File: src/rtl/pipe_ctrl_pkg.sv
// Shared definitions for the pipeline control block.
//   - pc_sel encodings driven to the fetch stage
//   - mult/div occupancy lengths (cycles)
//   - tuse value meaning "operand not used"
//   - redirect FSM state type
package pipe_ctrl_pkg;

  localparam logic [1:0] PC_SEQ    = 2'b00;
  localparam logic [1:0] PC_EXC    = 2'b01;
  localparam logic [1:0] PC_EPC    = 2'b10;

  localparam logic [3:0] MULT_CYC  = 4'd5;
  localparam logic [3:0] DIV_CYC   = 4'd10;

  localparam logic [1:0] TUSE_NONE = 2'd3;

  typedef enum logic {
    RUN   = 1'b0,
    DRAIN = 1'b1
  } state_e;

endpackage

File: src/rtl/pipe_ctrl_hazard_cmp.sv
// Register hazard comparator for one source operand of the instruction in D.
// Ports:
//   src          source register number
//   tuse         cycles until D needs the operand (TUSE_NONE = unused)
//   e_a3/e_tnew  destination and result readiness of the instruction in E
//   m_a3/m_tnew  destination and result readiness of the instruction in M
//   hit          operand depends on a producer whose result is not ready in time
module hazard_cmp (
  input  logic [4:0] src,
  input  logic [1:0] tuse,
  input  logic [4:0] e_a3,
  input  logic [1:0] e_tnew,
  input  logic [4:0] m_a3,
  input  logic [1:0] m_tnew,
  output logic       hit
);

  logic e_hit;
  logic m_hit;

  // Register 0 is never a real destination. TUSE_NONE (3) can never be
  // strictly below a 2-bit tnew, so unused operands never stall.
  assign e_hit = (src == e_a3) && (e_a3 != 5'd0) && (tuse < e_tnew);
  assign m_hit = (src == m_a3) && (m_a3 != 5'd0) && (tuse < m_tnew);
  assign hit   = e_hit || m_hit;

endmodule

File: src/rtl/pipe_ctrl.sv
// Pipeline control: stall detection, mult/div occupancy tracking,
// exception/eret redirect and a saturating stall-cycle counter.
// Ports:
//   clk, reset                 clock, async active-low reset
//   d_rs/d_rt, d_tuse_rs/rt    sources of the D instruction and their tuse
//   e_a3/e_tnew, m_a3/m_tnew   producers in E and M
//   d_is_md                    D instruction uses the mult/div unit
//   e_md_start/e_md_div        mult/div start from E (div=1, mult=0)
//   exc_req/eret_req           exception / eret at M
//   f_lock/d_lock/e_clr        stall controls
//   flush, pc_sel              redirect controls
//   md_busy                    mult/div unit occupied
//   stall_cnt                  saturating stall-cycle count
module pipe_ctrl
  import pipe_ctrl_pkg::*;
(
  input  logic        clk,
  input  logic        reset,
  input  logic [4:0]  d_rs,
  input  logic [4:0]  d_rt,
  input  logic [1:0]  d_tuse_rs,
  input  logic [1:0]  d_tuse_rt,
  input  logic [4:0]  e_a3,
  input  logic [4:0]  m_a3,
  input  logic [1:0]  e_tnew,
  input  logic [1:0]  m_tnew,
  input  logic        d_is_md,
  input  logic        e_md_start,
  input  logic        e_md_div,
  input  logic        exc_req,
  input  logic        eret_req,
  output logic        f_lock,
  output logic        d_lock,
  output logic        e_clr,
  output logic        flush,
  output logic [1:0]  pc_sel,
  output logic        md_busy,
  output logic [15:0] stall_cnt
);

  state_e      state_q, state_d;
  logic [3:0]  mdcnt_q, mdcnt_d;
  logic [15:0] stall_cnt_q, stall_cnt_d;

  logic rs_hit, rt_hit;
  logic md_hazard, stall;
  logic lock;

  hazard_cmp u_cmp_rs (
    .src    (d_rs),
    .tuse   (d_tuse_rs),
    .e_a3   (e_a3),
    .e_tnew (e_tnew),
    .m_a3   (m_a3),
    .m_tnew (m_tnew),
    .hit    (rs_hit)
  );

  hazard_cmp u_cmp_rt (
    .src    (d_rt),
    .tuse   (d_tuse_rt),
    .e_a3   (e_a3),
    .e_tnew (e_tnew),
    .m_a3   (m_a3),
    .m_tnew (m_tnew),
    .hit    (rt_hit)
  );

  assign md_busy   = (mdcnt_q != 4'd0);
  assign md_hazard = d_is_md && (md_busy || e_md_start);
  assign stall     = rs_hit || rt_hit || md_hazard;

  // Start is only honoured when idle; an exception never aborts the count.
  always_comb begin
    mdcnt_d = mdcnt_q;
    if (e_md_start && (mdcnt_q == 4'd0)) begin
      mdcnt_d = e_md_div ? DIV_CYC : MULT_CYC;
    end else if (mdcnt_q != 4'd0) begin
      mdcnt_d = mdcnt_q - 4'd1;
    end
  end

  // Redirect FSM; flush overrides the stall locks.
  always_comb begin
    state_d = state_q;
    flush   = 1'b0;
    pc_sel  = PC_SEQ;
    lock    = 1'b0;
    case (state_q)
      RUN: begin
        if (exc_req) begin
          flush   = 1'b1;
          pc_sel  = PC_EXC;
          state_d = DRAIN;
        end else if (eret_req) begin
          flush   = 1'b1;
          pc_sel  = PC_EPC;
          state_d = DRAIN;
        end else begin
          lock    = stall;
        end
      end
      DRAIN: begin
        flush   = 1'b1;
        state_d = RUN;
      end
      default: state_d = RUN;
    endcase
  end

  assign f_lock = lock;
  assign d_lock = lock;
  assign e_clr  = lock;

  always_comb begin
    stall_cnt_d = stall_cnt_q;
    if (lock && (stall_cnt_q != 16'hFFFF)) begin
      stall_cnt_d = stall_cnt_q + 16'd1;
    end
  end

  assign stall_cnt = stall_cnt_q;

  always_ff @(posedge clk or negedge reset) begin
    if (!reset) begin
      state_q     <= RUN;
      mdcnt_q     <= '0;
      stall_cnt_q <= '0;
    end else begin
      state_q     <= state_d;
      mdcnt_q     <= mdcnt_d;
      stall_cnt_q <= stall_cnt_d;
    end
  end

endmodule

File: config.mk
export PLATFORM = ihp-sg13g2
export DESIGN_NAME = pipe_ctrl
export DESIGN_NICKNAME = d
export VERILOG_FILES = /design/src/rtl/pipe_ctrl_pkg.sv /design/src/rtl/pipe_ctrl_hazard_cmp.sv /design/src/rtl/pipe_ctrl.sv
export SDC_FILE = /design/constraint.sdc
export NUM_CORES = 1
export LEC_CHECK = 0
export BUFFER_PORTS_ARGS = -buffer_cell sg13g2_buf_4
export CORE_MARGIN = 30
export CORE_UTILIZATION = 35
export DETAILED_ROUTE_END_ITERATION = 12
export HOLD_SLACK_MARGIN = 0.03
export PLACE_DENSITY = 0.71
export SLEW_MARGIN = 20
export SYNTH_ARGS = -nofsm -noshare
export SYNTH_HDL_FRONTEND = slang
export SYNTH_HIERARCHICAL = 1
export SYNTH_SLANG_ARGS = --single-unit
File: constraint.sdc
create_clock -name clk -period 1.8 [get_ports clk]
set_clock_uncertainty 0.2 [all_clocks]
set_input_delay 0.18 -clock clk [delete_from_list [all_inputs] [get_ports clk]]
set_output_delay 0.18 -clock clk [all_outputs]
set_load 0.005 [all_outputs]
* Word-level counts from Yosys, hierarchy flattened
Cells that the tools add are included.
** Cells by class
- $add $sub $neg :: 2
- Magnitude comparators :: 4
- Eq/ne operators :: 5
- Multiplexer cells :: 13
- Bitwise logic cells :: 1
- Reductions and logical operators :: 21
** Operators by type and width (count)
- 5-bit equality test :: 4
- 16-bit by 1-bit adder with 16-bit output, second input constant :: 1
- 16-bit inequality test, second input constant :: 1
- 4-bit two-way mux :: 3
- 1-bit logical AND :: 11
- 5-bit nonzero test :: 2
- 2-bit less-than comparator :: 4
- 2-bit two-way mux :: 3
- 1-bit logical OR :: 5
- 1-bit two-way mux :: 5
- 4-bit zero test :: 1
- 1-bit one-hot mux with 2 select lines :: 2
- 4-bit nonzero test :: 1
- 4-bit by 1-bit subtractor with 4-bit output, second input constant :: 1
- 2-bit nonzero test :: 1
- 1-bit NOT :: 1
** Word-level totals
- Register bits :: 21
- Input bits :: 35

* Logic depth before layout (Yosys ltp)
Gate-level depths: netlist of the first run.
- Depth in word-level cells :: 10
- Mapped depth :: 10
- Gate-level depth less buffers :: 8

* Cells and area by module
Netlist of the first run, hierarchy kept.
** By module, submodules not included
- pipe_ctrl :: instances 1, cells an instance 100, area an instance 1945.0 µm²
- hazard_cmp :: instances 2, cells an instance 27, area an instance 321.1 µm²

* Worst setup path before layout of the first run
No wires, ideal clock.
- Kind :: input port to flip-flop
- Start :: input port e_tnew[0]
- End :: register stall_cnt_q[9], in the netlist stall_cnt[9]
- Library setup time :: 0.123 ns
- Data arrival time :: 1.207 ns
- Setup slack :: 0.269 ns
- Cell stages on the path :: 10
- Buffers on the path :: 2
- Cells stage by stage :: nor2b_2 -> o21ai_1 -> nor4_2 -> a21o_1 -> nor2_1 -> a221oi_1 -> buf_2 -> buf_8 -> nand4_1 -> xnor2_1
** On the way
- Cells in the longest elaborated chain, start to end :: 9
** Ends and longest elaborated chain
- from (decl) :: line pipe_ctrl.sv:25 : input logic [1:0] e_tnew,
- 2-bit less-than comparator :: line pipe_ctrl_hazard_cmp.sv:23 : assign e_hit = (src == e_a3) && (e_a3 != 5'd0) && (tuse < e_tnew);
- 1-bit logical AND :: line pipe_ctrl_hazard_cmp.sv:23
- 1-bit logical OR :: line pipe_ctrl_hazard_cmp.sv:25 : assign hit = e_hit || m_hit;
- net rs_hit :: line pipe_ctrl.sv:45 : logic rs_hit, rt_hit;
- 1-bit logical OR (2 in series) :: line pipe_ctrl.sv:71 : assign stall = rs_hit || rt_hit || md_hazard;
- 1-bit two-way mux :: line pipe_ctrl.sv:95 : end else if (eret_req) begin
- 1-bit two-way mux :: line pipe_ctrl.sv:91 : if (exc_req) begin
- 1-bit two-way mux :: line pipe_ctrl.sv:89 : case (state_q)
- net d_lock :: line pipe_ctrl.sv:33 : output logic d_lock,
- 1-bit logical AND :: line pipe_ctrl.sv:117 : if (lock && (stall_cnt_q != 16'hFFFF)) begin
- to (signal assigned) :: line pipe_ctrl.sv:132 : stall_cnt_q <= stall_cnt_d;
- to (decl) :: line pipe_ctrl.sv:43 : logic [15:0] stall_cnt_q, stall_cnt_d;
The timed path passes the listed nets, and every way through them passes these cells.
A chain may end at the register's enable or synchronous reset.

* Worst setup path in the final report of the first run
- Start :: input port e_a3[0]
- End :: output port e_clr
** On the way
- Cells in the longest elaborated chain, start to end :: 9
** Ends and longest elaborated chain
- from (decl) :: line pipe_ctrl.sv:23 : input logic [4:0] e_a3,
- 5-bit equality test or 5-bit nonzero test (tied branches) :: line pipe_ctrl_hazard_cmp.sv:23
- 1-bit logical AND (*) (2 in series) :: line pipe_ctrl_hazard_cmp.sv:23
- 1-bit logical OR (*) :: line pipe_ctrl_hazard_cmp.sv:25
- net rt_hit :: line pipe_ctrl.sv:45
- 1-bit logical OR (*) (2 in series) :: line pipe_ctrl.sv:71
- 1-bit two-way mux (*) :: line pipe_ctrl.sv:95
- 1-bit two-way mux (*) :: line pipe_ctrl.sv:91
- 1-bit two-way mux (*) :: line pipe_ctrl.sv:89
- to (decl) :: line pipe_ctrl.sv:34 : output logic e_clr,
The timed path passes the listed nets; every way through them passes the cells marked *.

==> impl_metrics.ini, run 1 <==
[critical_path]
end_kind = primary output
worstPathArrival_ns = 1.28
crit_top_cell = buf_4
slowest_stage = nor4_2
cp_max_fo = 7
reg2reg_slack_ns = 0.38
cp.required_ns = 1.42
start_kind = input port
path_buf_inv = 4
crit_type = in -> out
path_delay_family = buffers and inverters
path_cells = buf_4 -> xnor2_1 -> nand2_1 -> nor4_2 -> a21o_1 -> nor2_1 -> a221oi_1 -> buf_4 -> buf_4 -> buf_4
slowest_delay_ns = 0.16

[clocking]
cts_tree = built
htree_levels = 2
cts-buffers-inserted = 5
clk_latency_ns = 0.19
clk_pin_slew_ns = 0.04
cts_sinks = 21
root_buffer = buf_4
ctsLongestPathBuffers = 2

[routing]
drc = 0
wl_per_cell_um = 27.3
routed_wl_um = 6310
drtPass1Iterations = 4
vias_per_cell = 5.63
vias = 1301
drt-initial-drc-count = 133
ant_nets = 0

[min_path]
hold_path.class = in -> reg

[power_and_ir_drop]
clkPwrFrac = 0.157
p_int_mw = 1.04
leakagePower_nw = 242
p_sw_frac = 0.211
power_frac_seq = 0.620
ir_drop_mv = 2.69
p_per_area_mw_per_mm2 = 370
combPwrFrac = 0.223
netSwitchingPower_uw = 280

[floorplan]
core_area_mm2 = 0.00711
initial_core_util = 0.364
chipWidth_um = 146
std_cell_rows = 22
dieHeight_um = 146
ios = 58
n_tap_cell = 0
die_area_mm2 = 0.0213

[flow_run]
cap_viol_max_count = 0

[logic_synthesis]
synth_area_leader_cell = dfrbpq_1
syn_avg_cell_area_um2 = 16.8
synth_area_leaders = dfrbpq_1 40%, xnor2_1 16%, nand4_1 7.2%
ys_types = 28
netlist.area_leader.share = 0.398
syn_area_mm2 = 0.00259
yosysWarningCount = 5
ys_ff_latch = 21
syn_nets = 189
ys_seq_area_frac = 0.398
netlist_instances = 154

[global_route]
grt_overflow_total = 0
antenna_found_initial = 0
grt_max_degree = 9
grt_use_total = 0.0417
grt_pass1_vias = 1406
grt_pass1_wl_um = 9780

[placed_design]
portBuffers = 57
place_hpwl_um = 5350
gp_congestion = 0.511
place_area_mm2 = 0.00338

[timing]
finalSetupViolations = 0
fin_crit_sh = 0.925
fin_crit_ns = 1.66
slew_violations = 0
setup_tns_ns = 0
slew_headroom = 0.914
fmax_mhz = 601
hold_viol = 0
fanout_violations = 0
tightest_slew_ns = 0.217
rsz0062_at_grt = false

[layout]
nets = 265
drive_gt1_frac = 0.316
area_growth_pct = 38.4
fin_area_mm2 = 0.00358
fill_cells = 432
n_antenna_cell = 0

[outcome]
status = finished clean
==> layer usage <==
| layer | vias up | wire [µm] | track usage | share of wire |
|---|---|---|---|---|
| Metal1 | 720 | - | - | - |
| Metal2 | 565 | 3900 | 0.117 | 0.62 |
| Metal3 | 16 | 2310 | 0.0568 | 0.37 |
| Metal4 | 0 | 97 | 0 | 0.015 |
| Metal5 | - | 0 | 0 | 0 |
==> flip-flops by register name, summed over array words and instances, names as in the netlist <==
| name | count |
|---|---|
| stall_cnt | 16 |
| mdcnt_q | 4 |
| state_q | 1 |
==> cell usage in the layout, fill, tap and decap left out <==
cell type	n
nor2b_2	3
buf_4	64
mux2_1	4
nor2_1	4
or3_1	3
buf_2	1
nor3_1	3
and3_1	2
nor2b_1	2
nand4_1	17
a21oi_1	5
and2_1	5
buf_1	11
xnor2_1	29
or4_1	1
nand2b_1	4
and4_1	1
nor4_2	5
nor4_1	2
nand3_1	4
o21ai_1	9
nand2_1	11
a221oi_1	3
a21o_1	2
inv_1	11
dfrbpq_1	21
dlygate4sd3_1	4
==> worst reg2reg max path: stages, from the launching register on <==
cell      delay [ns]
dfrbpq_1        0.24
nand4_1         0.17
or4_1           0.32
buf_1           0.18
nand4_1         0.09
xnor2_1         0.09
==> power by group through the flow <==
stage | sequential, mW | combinational (mW) | clock, mW
after global placement | 0.827 | 0.289 | 0
after floorplan | 0.814 | 0.129 | 0
after CTS | 0.820 | 0.300 | 0.218
final | 0.821 | 0.296 | 0.208
after global routing | 0.829 | 0.326 | 0.235
after detailed placement | 0.828 | 0.291 | 0
==> final timing paths <==
check	start	to	cells past startpoint
max in group asynchronous	reset	mdcnt_q[2]$_DFFE_PN0P_	3
worst max register to register	stall_cnt[1]$_DFFE_PN0P_	stall_cnt[10]$_DFFE_PN0P_	5
min in group asynchronous	reset	stall_cnt[15]$_DFFE_PN0P_	2
worst max-delay path	e_a3[0]	e_clr	10
worst min register to register	stall_cnt[6]$_DFFE_PN0P_	stall_cnt[6]$_DFFE_PN0P_	1
worst min-delay path	e_md_div	mdcnt_q[0]$_DFFE_PN0P_	3
==> cell usage after synthesis <==
cell type and number:
or4_1 1, buf_16 1, a21o_1 2, buf_1 2, and3_1 2, or3_1 3
and2_1 5, dfrbpq_1 21, nor3_1 3, mux2_1 4, xnor2_1 29, nor4_2 5
a221oi_1 3, nand2_1 11, nor2_1 4, buf_8 1, nand2b_1 4, buf_2 1
nand4_1 17, and4_1 1, a21oi_1 5, nor2b_1 2, inv_1 8, o21ai_1 9
nand3_1 4, buf_4 1, nor4_1 2, nor2b_2 3
==> per-stage QoR <==
| step | setup WS (ns) | hold WS (ns) | power (mW) | utilization | std cells |
|---|---|---|---|---|---|
| 3_3_place_gp | 0.0405 | 0.0658 | 1.12 | 0.476 | 214 |
| 3_5_place_dp | 0.0433 | 0.0675 | 1.12 | 0.476 | 214 |
| 5_1_grt | 0.00808 | 0.0467 | 1.39 | 0.504 | 231 |
| 6_report | 0.135 | 0.0396 | 1.32 | 0.504 | 231 |
| 2_1_floorplan | 0.269 | 0.0502 | 0.942 | - | 154 |
| 4_1_cts | 0.106 | 0.0316 | 1.34 | 0.498 | 226 |
==> final cells by class <==
type / count / area (µm²) / share of cell area
Clock inverter: 3 / 16.3 / 0.00456
Multi-Input combinational cell: 119 / 1410 / 0.393
Clock buffer: 5 / 72.6 / 0.0203
Sequential cell: 21 / 1030 / 0.287
Inverter: 8 / 43.5 / 0.0122
Timing Repair Buffer: 75 / 1010 / 0.282
==> logic make-up (layout without fill, tap and decap cells) <==
logic type	Yosys count	after routing	share of synthesized area
AOI/OAI and AO/OA	19	19	0.0757
muxes	4	4	0.0281
and+or+nand+nor	67	67	0.278
DFF	21	21	0.398
xor gates and xnor gates	29	29	0.163
buffers and inverters	14	91	0.0582
==> what timing repair did <==
action,4_1_cts,5_1_grt
hold buffers,4,0
setup endpoints to repair,0,3
gates resized for setup,0,1
hold endpoints to repair,4,0
setup buffers,0,5
(Power assumes the default switching activity.)
==> inputs of run 2 (changes only) <==
Settings changed: PLACE_DENSITY 0.71 to 0.72, SYNTH_HIERARCHICAL 1 to unset.
==> run 2 against run 1 <==
  * Flip-flop and latch count did not move
  * Area after synthesis fell by 7.6%
  * Register-to-register slack worse by 0.21 ns
  * Clock power barely moved
  * Hold slack better by 0.013 ns
  * Die area is 4.5% lower
  * Clock-buffer cell count unchanged
  * Total power is 3.7% lower
  * Non-clock buffer count decreased by 6
  * Sequential power shrank 2.7%
  * Design area is 4.9% lower
  * Critical path type unchanged
  * Highest routed layer unchanged
==> impl_metrics.ini, run 2 <==
[min_path]
hold_path.class = in -> reg
hold_depth = 4

[outcome]
status = finished clean

[floorplan]
dieHeight_um = 143
n_tap_cell = 0
std_cell_rows = 21
core_area_mm2 = 0.00652
die_area_mm2 = 0.0204
ios = 58
initial_core_util = 0.367
chipWidth_um = 143

[routing]
vias = 1177
wl_per_cell_um = 25.2
drc = 0
wl_metal4_um = 134
drt-initial-drc-count = 45
ant_nets = 0
metal3_length_um = 2330
routed_wl_um = 5550
vias_per_cell = 5.35
drtPass1Iterations = 4
wl_metal2_um = 3090

[power_and_ir_drop]
leakagePower_nw = 218
netSwitchingPower_uw = 254
p_per_area_mw_per_mm2 = 374
power_frac_seq = 0.627
clkPwrFrac = 0.161
p_sw_frac = 0.199
ir_drop_mv = 2.19
combPwrFrac = 0.213
p_int_mw = 1.02

[critical_path]
slowest_stage = dlygate4sd3_1
end_kind = primary output
path_buf_inv = 3
worst-path-stages = 8
path_cells = dlygate4sd3_1 -> buf_4 -> nor2_1 -> nand2b_1 -> nand2b_1 -> o21ai_1 -> or2_2 -> buf_4
crit_type = in -> out
reg2reg_depth = 8
cp.required_ns = 1.42
path_delay_family = buffers and inverters
cp_max_fo = 4
slowest_delay_ns = 0.36
worstPathArrival_ns = 1.29
start_kind = input port

[timing]
fmax_mhz = 600
finalSetupViolations = 0
slew_headroom = 0.915
tightest_slew_ns = 0.213
fanout_violations = 0
rsz0062_at_grt = false
fin_crit_ns = 1.67
slew_violations = 0
hold_viol = 0
fin_crit_sh = 0.926
setup_tns_ns = 0

[logic_synthesis]
ys_ff_latch = 21
syn_avg_cell_area_um2 = 16.4
yosysMostFrequentCell = dfrbpq_1
syn_nets = 181
ys_seq_area_frac = 0.430
yosysWarningCount = 1
synth_area_leader_cell = dfrbpq_1
syn_area_mm2 = 0.00239
synth_area_leaders = dfrbpq_1 43%, xnor2_1 12%, xor2_1 7.9%
ys_types = 26
synth_commonest_cells = 21 x dfrbpq_1, 19 x xnor2_1, 13 x xor2_1
netlist.area_leader.share = 0.430
synth_ff_type = dfrbpq_1
netlist_instances = 146

[placed_design]
place_hpwl_um = 4870
placedCellCount = 206
portBuffers = 57
gp_congestion = 0.521

[clocking]
cts-buffers-inserted = 5
clk_pin_slew_ns = 0.04
clk_latency_ns = 0.19
cts_sinks = 21
root_buffer = buf_4
ctsLongestPathBuffers = 2
cts_tree = built
htree_levels = 2

[global_route]
grt_max_degree = 9
grt_pass1_vias = 1291
grt_use_total = 0.0386
antenna_found_initial = 0
grt_overflow_total = 0
grt_pass1_wl_um = 8470

[flow_run]
cap_viol_max_count = 0

[layout]
fin_cells = 220
n_antenna_cell = 0
layout_common_cells = 61 x buf_4, 21 x dfrbpq_1, 19 x xnor2_1
final_util = 0.523
drive_gt1_frac = 0.305
nets = 254
area_growth_pct = 42.4
final_common_cell = buf_4
largest_reg_flops = 16
==> run 2: changes by cell type in the layout (fill, tap and decap cells not counted), sizes merged, moves of 6 or more <==
cell | previous run | this run
nand2 | 11 | 5
xor2 | 0 | 13
nand4 | 17 | 2
nand2b | 4 | 12
nor2 | 4 | 12
xnor2 | 29 | 19
buf | 76 | 70
==> run 2: worst paths after layout <==
path / start / endpoint / slack, ns
max in group asynchronous: reset / stall_cnt[7]$_DFFE_PN0P_ / 0.76
max: eret_req / e_clr / 0.13
max reg2reg: stall_cnt[1]$_DFFE_PN0P_ / stall_cnt[12]$_DFFE_PN0P_ / 0.17
min reg2reg: state_q$_DFF_PN0_ / state_q$_DFF_PN0_ / 0.08
min in group asynchronous: reset / stall_cnt[3]$_DFFE_PN0P_ / 0.37
min: e_md_start / mdcnt_q[0]$_DFFE_PN0P_ / 0.05
==> run 2: cell families (layout without fill, tap and decap cells) <==
logic type	after synthesis	after routing	synth area share
AND/OR/NAND/NOR	64	64	0.255
buffers and inverters	12	86	0.0364
XOR/XNOR	32	32	0.194
AO/OA/AOI/OAI	15	15	0.0690
flip-flops	21	21	0.430
multiplexers	2	2	0.0152
==> run 2: what timing repair did <==
item,CTS,global route
setup buffers,0,2
endpoints found under the hold margin,7,0
setup endpoints to repair,0,5
hold buffers,4,0
resized for setup,0,3
==> run 2: final cells by class <==
cell class,count,area (µm²)
fillers,380,3110
multi-input cells,113,1280
flip-flops and latches,21,1030
repair buffers,69,962
clock buffers,5,72.6
inverters,9,49.0
clock inverters,3,16.3
==> run 2: stage by stage <==
stage,hold slack [ns],instance area [µm²],total power [mW],setup slack [ns]
after floorplan,0.0555,2390,0.911,0.151
after global placement,0.0752,3220,1.08,0.111
after detailed placement,0.0817,3220,1.08,0.120
after CTS,0.0475,3380,1.29,0.0695
after global routing,0.0563,3410,1.34,0.00598
final,0.0529,3410,1.28,0.134
==> run 2: routing by layer <==
layer	up-vias	share of wire	global-route usage
Metal5	-	0	0
Metal1	661	-	-
Metal2	508	0.56	0.0985
Metal3	8	0.42	0.0603
Metal4	0	0.024	0
==> run 2: tightest hold or removal path, delay by kind of cell <==
kind                   cells  cell delay, ns
buffers and inverters      1            0.06
and+or+nand+nor            3            0.17
==> run 2: power groups by stage <==
| stage | Combinational [mW] | Clock, mW | Sequential, mW |
|---|---|---|---|
| floorplan | 0.118 | 0 | 0.793 |
| global placement | 0.268 | 0 | 0.807 |
| detailed placement | 0.270 | 0 | 0.806 |
| CTS | 0.275 | 0.211 | 0.800 |
| global route | 0.303 | 0.227 | 0.807 |
| finish | 0.271 | 0.205 | 0.799 |
==> inputs of run 3 (changes only) <==
Settings changed: CELL_PAD_IN_SITES_DETAIL_PLACEMENT set to 1, CELL_PAD_IN_SITES_GLOBAL_PLACEMENT set to 1, PLACE_DENSITY 0.72 to 0.87.
==> run 3 against run 2 <==
  * Non-clock buffer count stayed put
  * Clock power increased by 2%
  * Flip-flop and latch count unchanged
  * Highest routed layer unchanged
  * Critical path depth did not move
  * Critical endpoint unchanged
  * Largest power group unchanged
==> impl_metrics.ini, run 3 (synthesized netlist as in run 2, its figures left out) <==
[routing]
wl_per_cell_um = 28.6
drtPass1Iterations = 4
drt-initial-drc-count = 43
ant_nets = 0
routed_wl_um = 6290
drc = 0
vias = 1217
vias_per_cell = 5.53

[min_path]
hold_depth = 4
hp-start = e_md_div
hold_path.class = in -> reg
holdPathEnd = mdcnt_q[0]$_DFFE_PN0P_

[timing]
fin_crit_sh = 0.935
fin_crit_ns = 1.68
tightest_slew_ns = 0.225
hold_viol = 0
slew_headroom = 0.910
holdWs_ns = 0.0366
slew_violations = 0
finalSetupViolations = 0
rsz0062_at_grt = false
fanout_violations = 0
fmax_mhz = 594
layout_setup_ws_ns = 0.116
setup_tns_ns = 0

[power_and_ir_drop]
p_per_area_mw_per_mm2 = 379
ir_drop_mv = 13.2
p_total_mw = 1.29
combPwrFrac = 0.224
leakagePower_nw = 198
clkPwrFrac = 0.162
netSwitchingPower_uw = 265
power_frac_seq = 0.614
p_sw_frac = 0.206
p_int_mw = 1.02

[critical_path]
crit_type = in -> out
end_kind = primary output
start_kind = input port
reg2reg_to = stall_cnt[6]$_DFFE_PN0P_
worstPathArrival_ns = 1.30
reg2reg_depth = 8
slowest_delay_ns = 0.39
path_cells = dlygate4sd3_1 -> buf_4 -> nor2_2 -> nand2b_1 -> buf_1 -> a221oi_1 -> or2_2 -> buf_4
reg2reg_slack_ns = 0.17
cp_max_fo = 4
crit_top_cell = buf_4
cp.required_ns = 1.42
slowest_stage = dlygate4sd3_1
r2r-start = stall_cnt[2]$_DFFE_PN0P_

[floorplan]
std_cell_rows = 21
initial_core_util = 0.367
core_area_mm2 = 0.00652
ios = 58
chipWidth_um = 143
dieHeight_um = 143
n_tap_cell = 0
die_area_mm2 = 0.0204

[clocking]
root_buffer = buf_4
cts-buffers-inserted = 5
clk_pin_slew_ns = 0.04
cts_sinks = 21
clk_latency_ns = 0.19
ctsLongestPathBuffers = 2
cts_tree = built
htree_levels = 2

[layout]
layout_common_cells = 61 x buf_4, 21 x dfrbpq_1, 19 x xnor2_1
drive_gt1_frac = 0.309
multi_input_area_mm2 = 0.00128
fill_cells = 449
final_util = 0.522
nets = 254
n_antenna_cell = 0
largest_reg_flops = 16
area.sequential_mm2 = 0.00103
final_common_cell = buf_4
area_growth_pct = 42.2

[global_route]
grt_max_degree = 9
grt_overflow_total = 0
grt_use_total = 0.0441
grt_pass1_vias = 1359
antenna_found_initial = 0
grt_pass1_wl_um = 9550

[flow_run]
cap_viol_max_count = 0

[placed_design]
place_hpwl_um = 5480
portBuffers = 57
place_ws_ns = 0.0923
gp_congestion = 0.494

[outcome]
status = finished clean
[run 3: cell types whose count changed in the layout (fill, tap and decap cells not counted)]
cell           change
buf_1              +1
nor2_1             -1
dlygate4sd3_1      -1
nor2_2             +1
[run 3: worst max-delay path, delay by kind of cell]
family / cells / cell delay [ns]
AO/OA/AOI/OAI: 1 / 0.13
buffers and inverters: 4 / 0.69
AND/OR/NAND/NOR: 3 / 0.32
[run 3: how the worst max path moves through the flow]
stage                                           to                     start  depth (start not counted)  slack [ns]
after CTS                                    e_clr                  eret_req                          8        0.06
final                                        e_clr                  eret_req                          8        0.12
after global placement    stall_cnt[6]$_DFFE_PN0P_                   d_rs[4]                          9        0.14
after floorplan           stall_cnt[1]$_DFFE_PN0P_  stall_cnt[0]$_DFFE_PN0P_                          8        0.15
after detailed placement  stall_cnt[6]$_DFFE_PN0P_                   m_a3[2]                          9        0.09
after global routing      stall_cnt[6]$_DFFE_PN0P_                  eret_req                         10      0.0007
[run 3: metrics by stage]
stage / area [µm²] / cells
2_1_floorplan: 2390 / 146
3_5_place_dp: 3230 / 207
4_1_cts: 3370 / 218
3_3_place_gp: 3230 / 207
6_report: 3400 / 220
5_1_grt: 3400 / 220
[run 3: metal layers]
metal   part of all wire  vias up  global-route usage  routed length [µm]
Metal4            0.0021        0                   0                  13
Metal1                 -      660                   -                   -
Metal5                 0        -                   0                   0
Metal2              0.61      553               0.122                3870
Metal3              0.38        4              0.0615                2410
[run 3: cell type report]
type | instances | share of cell area
clock buffers | 5 | 0.0213
clock inverters | 3 | 0.00480
inverters | 9 | 0.0144
multi-input cells | 113 | 0.377
flip-flops and latches | 21 | 0.303
repair buffers | 69 | 0.280
[run 3: power by group through the flow]
| stage | Clock (mW) | Sequential [mW] | Combinational, mW |
|---|---|---|---|
| final | 0.209 | 0.791 | 0.289 |
| after floorplan | 0 | 0.793 | 0.118 |
| after global placement | 0 | 0.797 | 0.285 |
| after CTS | 0.217 | 0.792 | 0.293 |
| after detailed placement | 0 | 0.799 | 0.288 |
| after global routing | 0.235 | 0.800 | 0.319 |
[run 3: what timing repair did]
item,in CTS,in global routing
setup buffers,0,2
endpoints found under the hold margin,7,0
endpoints found under the setup margin,0,15
resized for setup,0,4
hold buffers,3,0
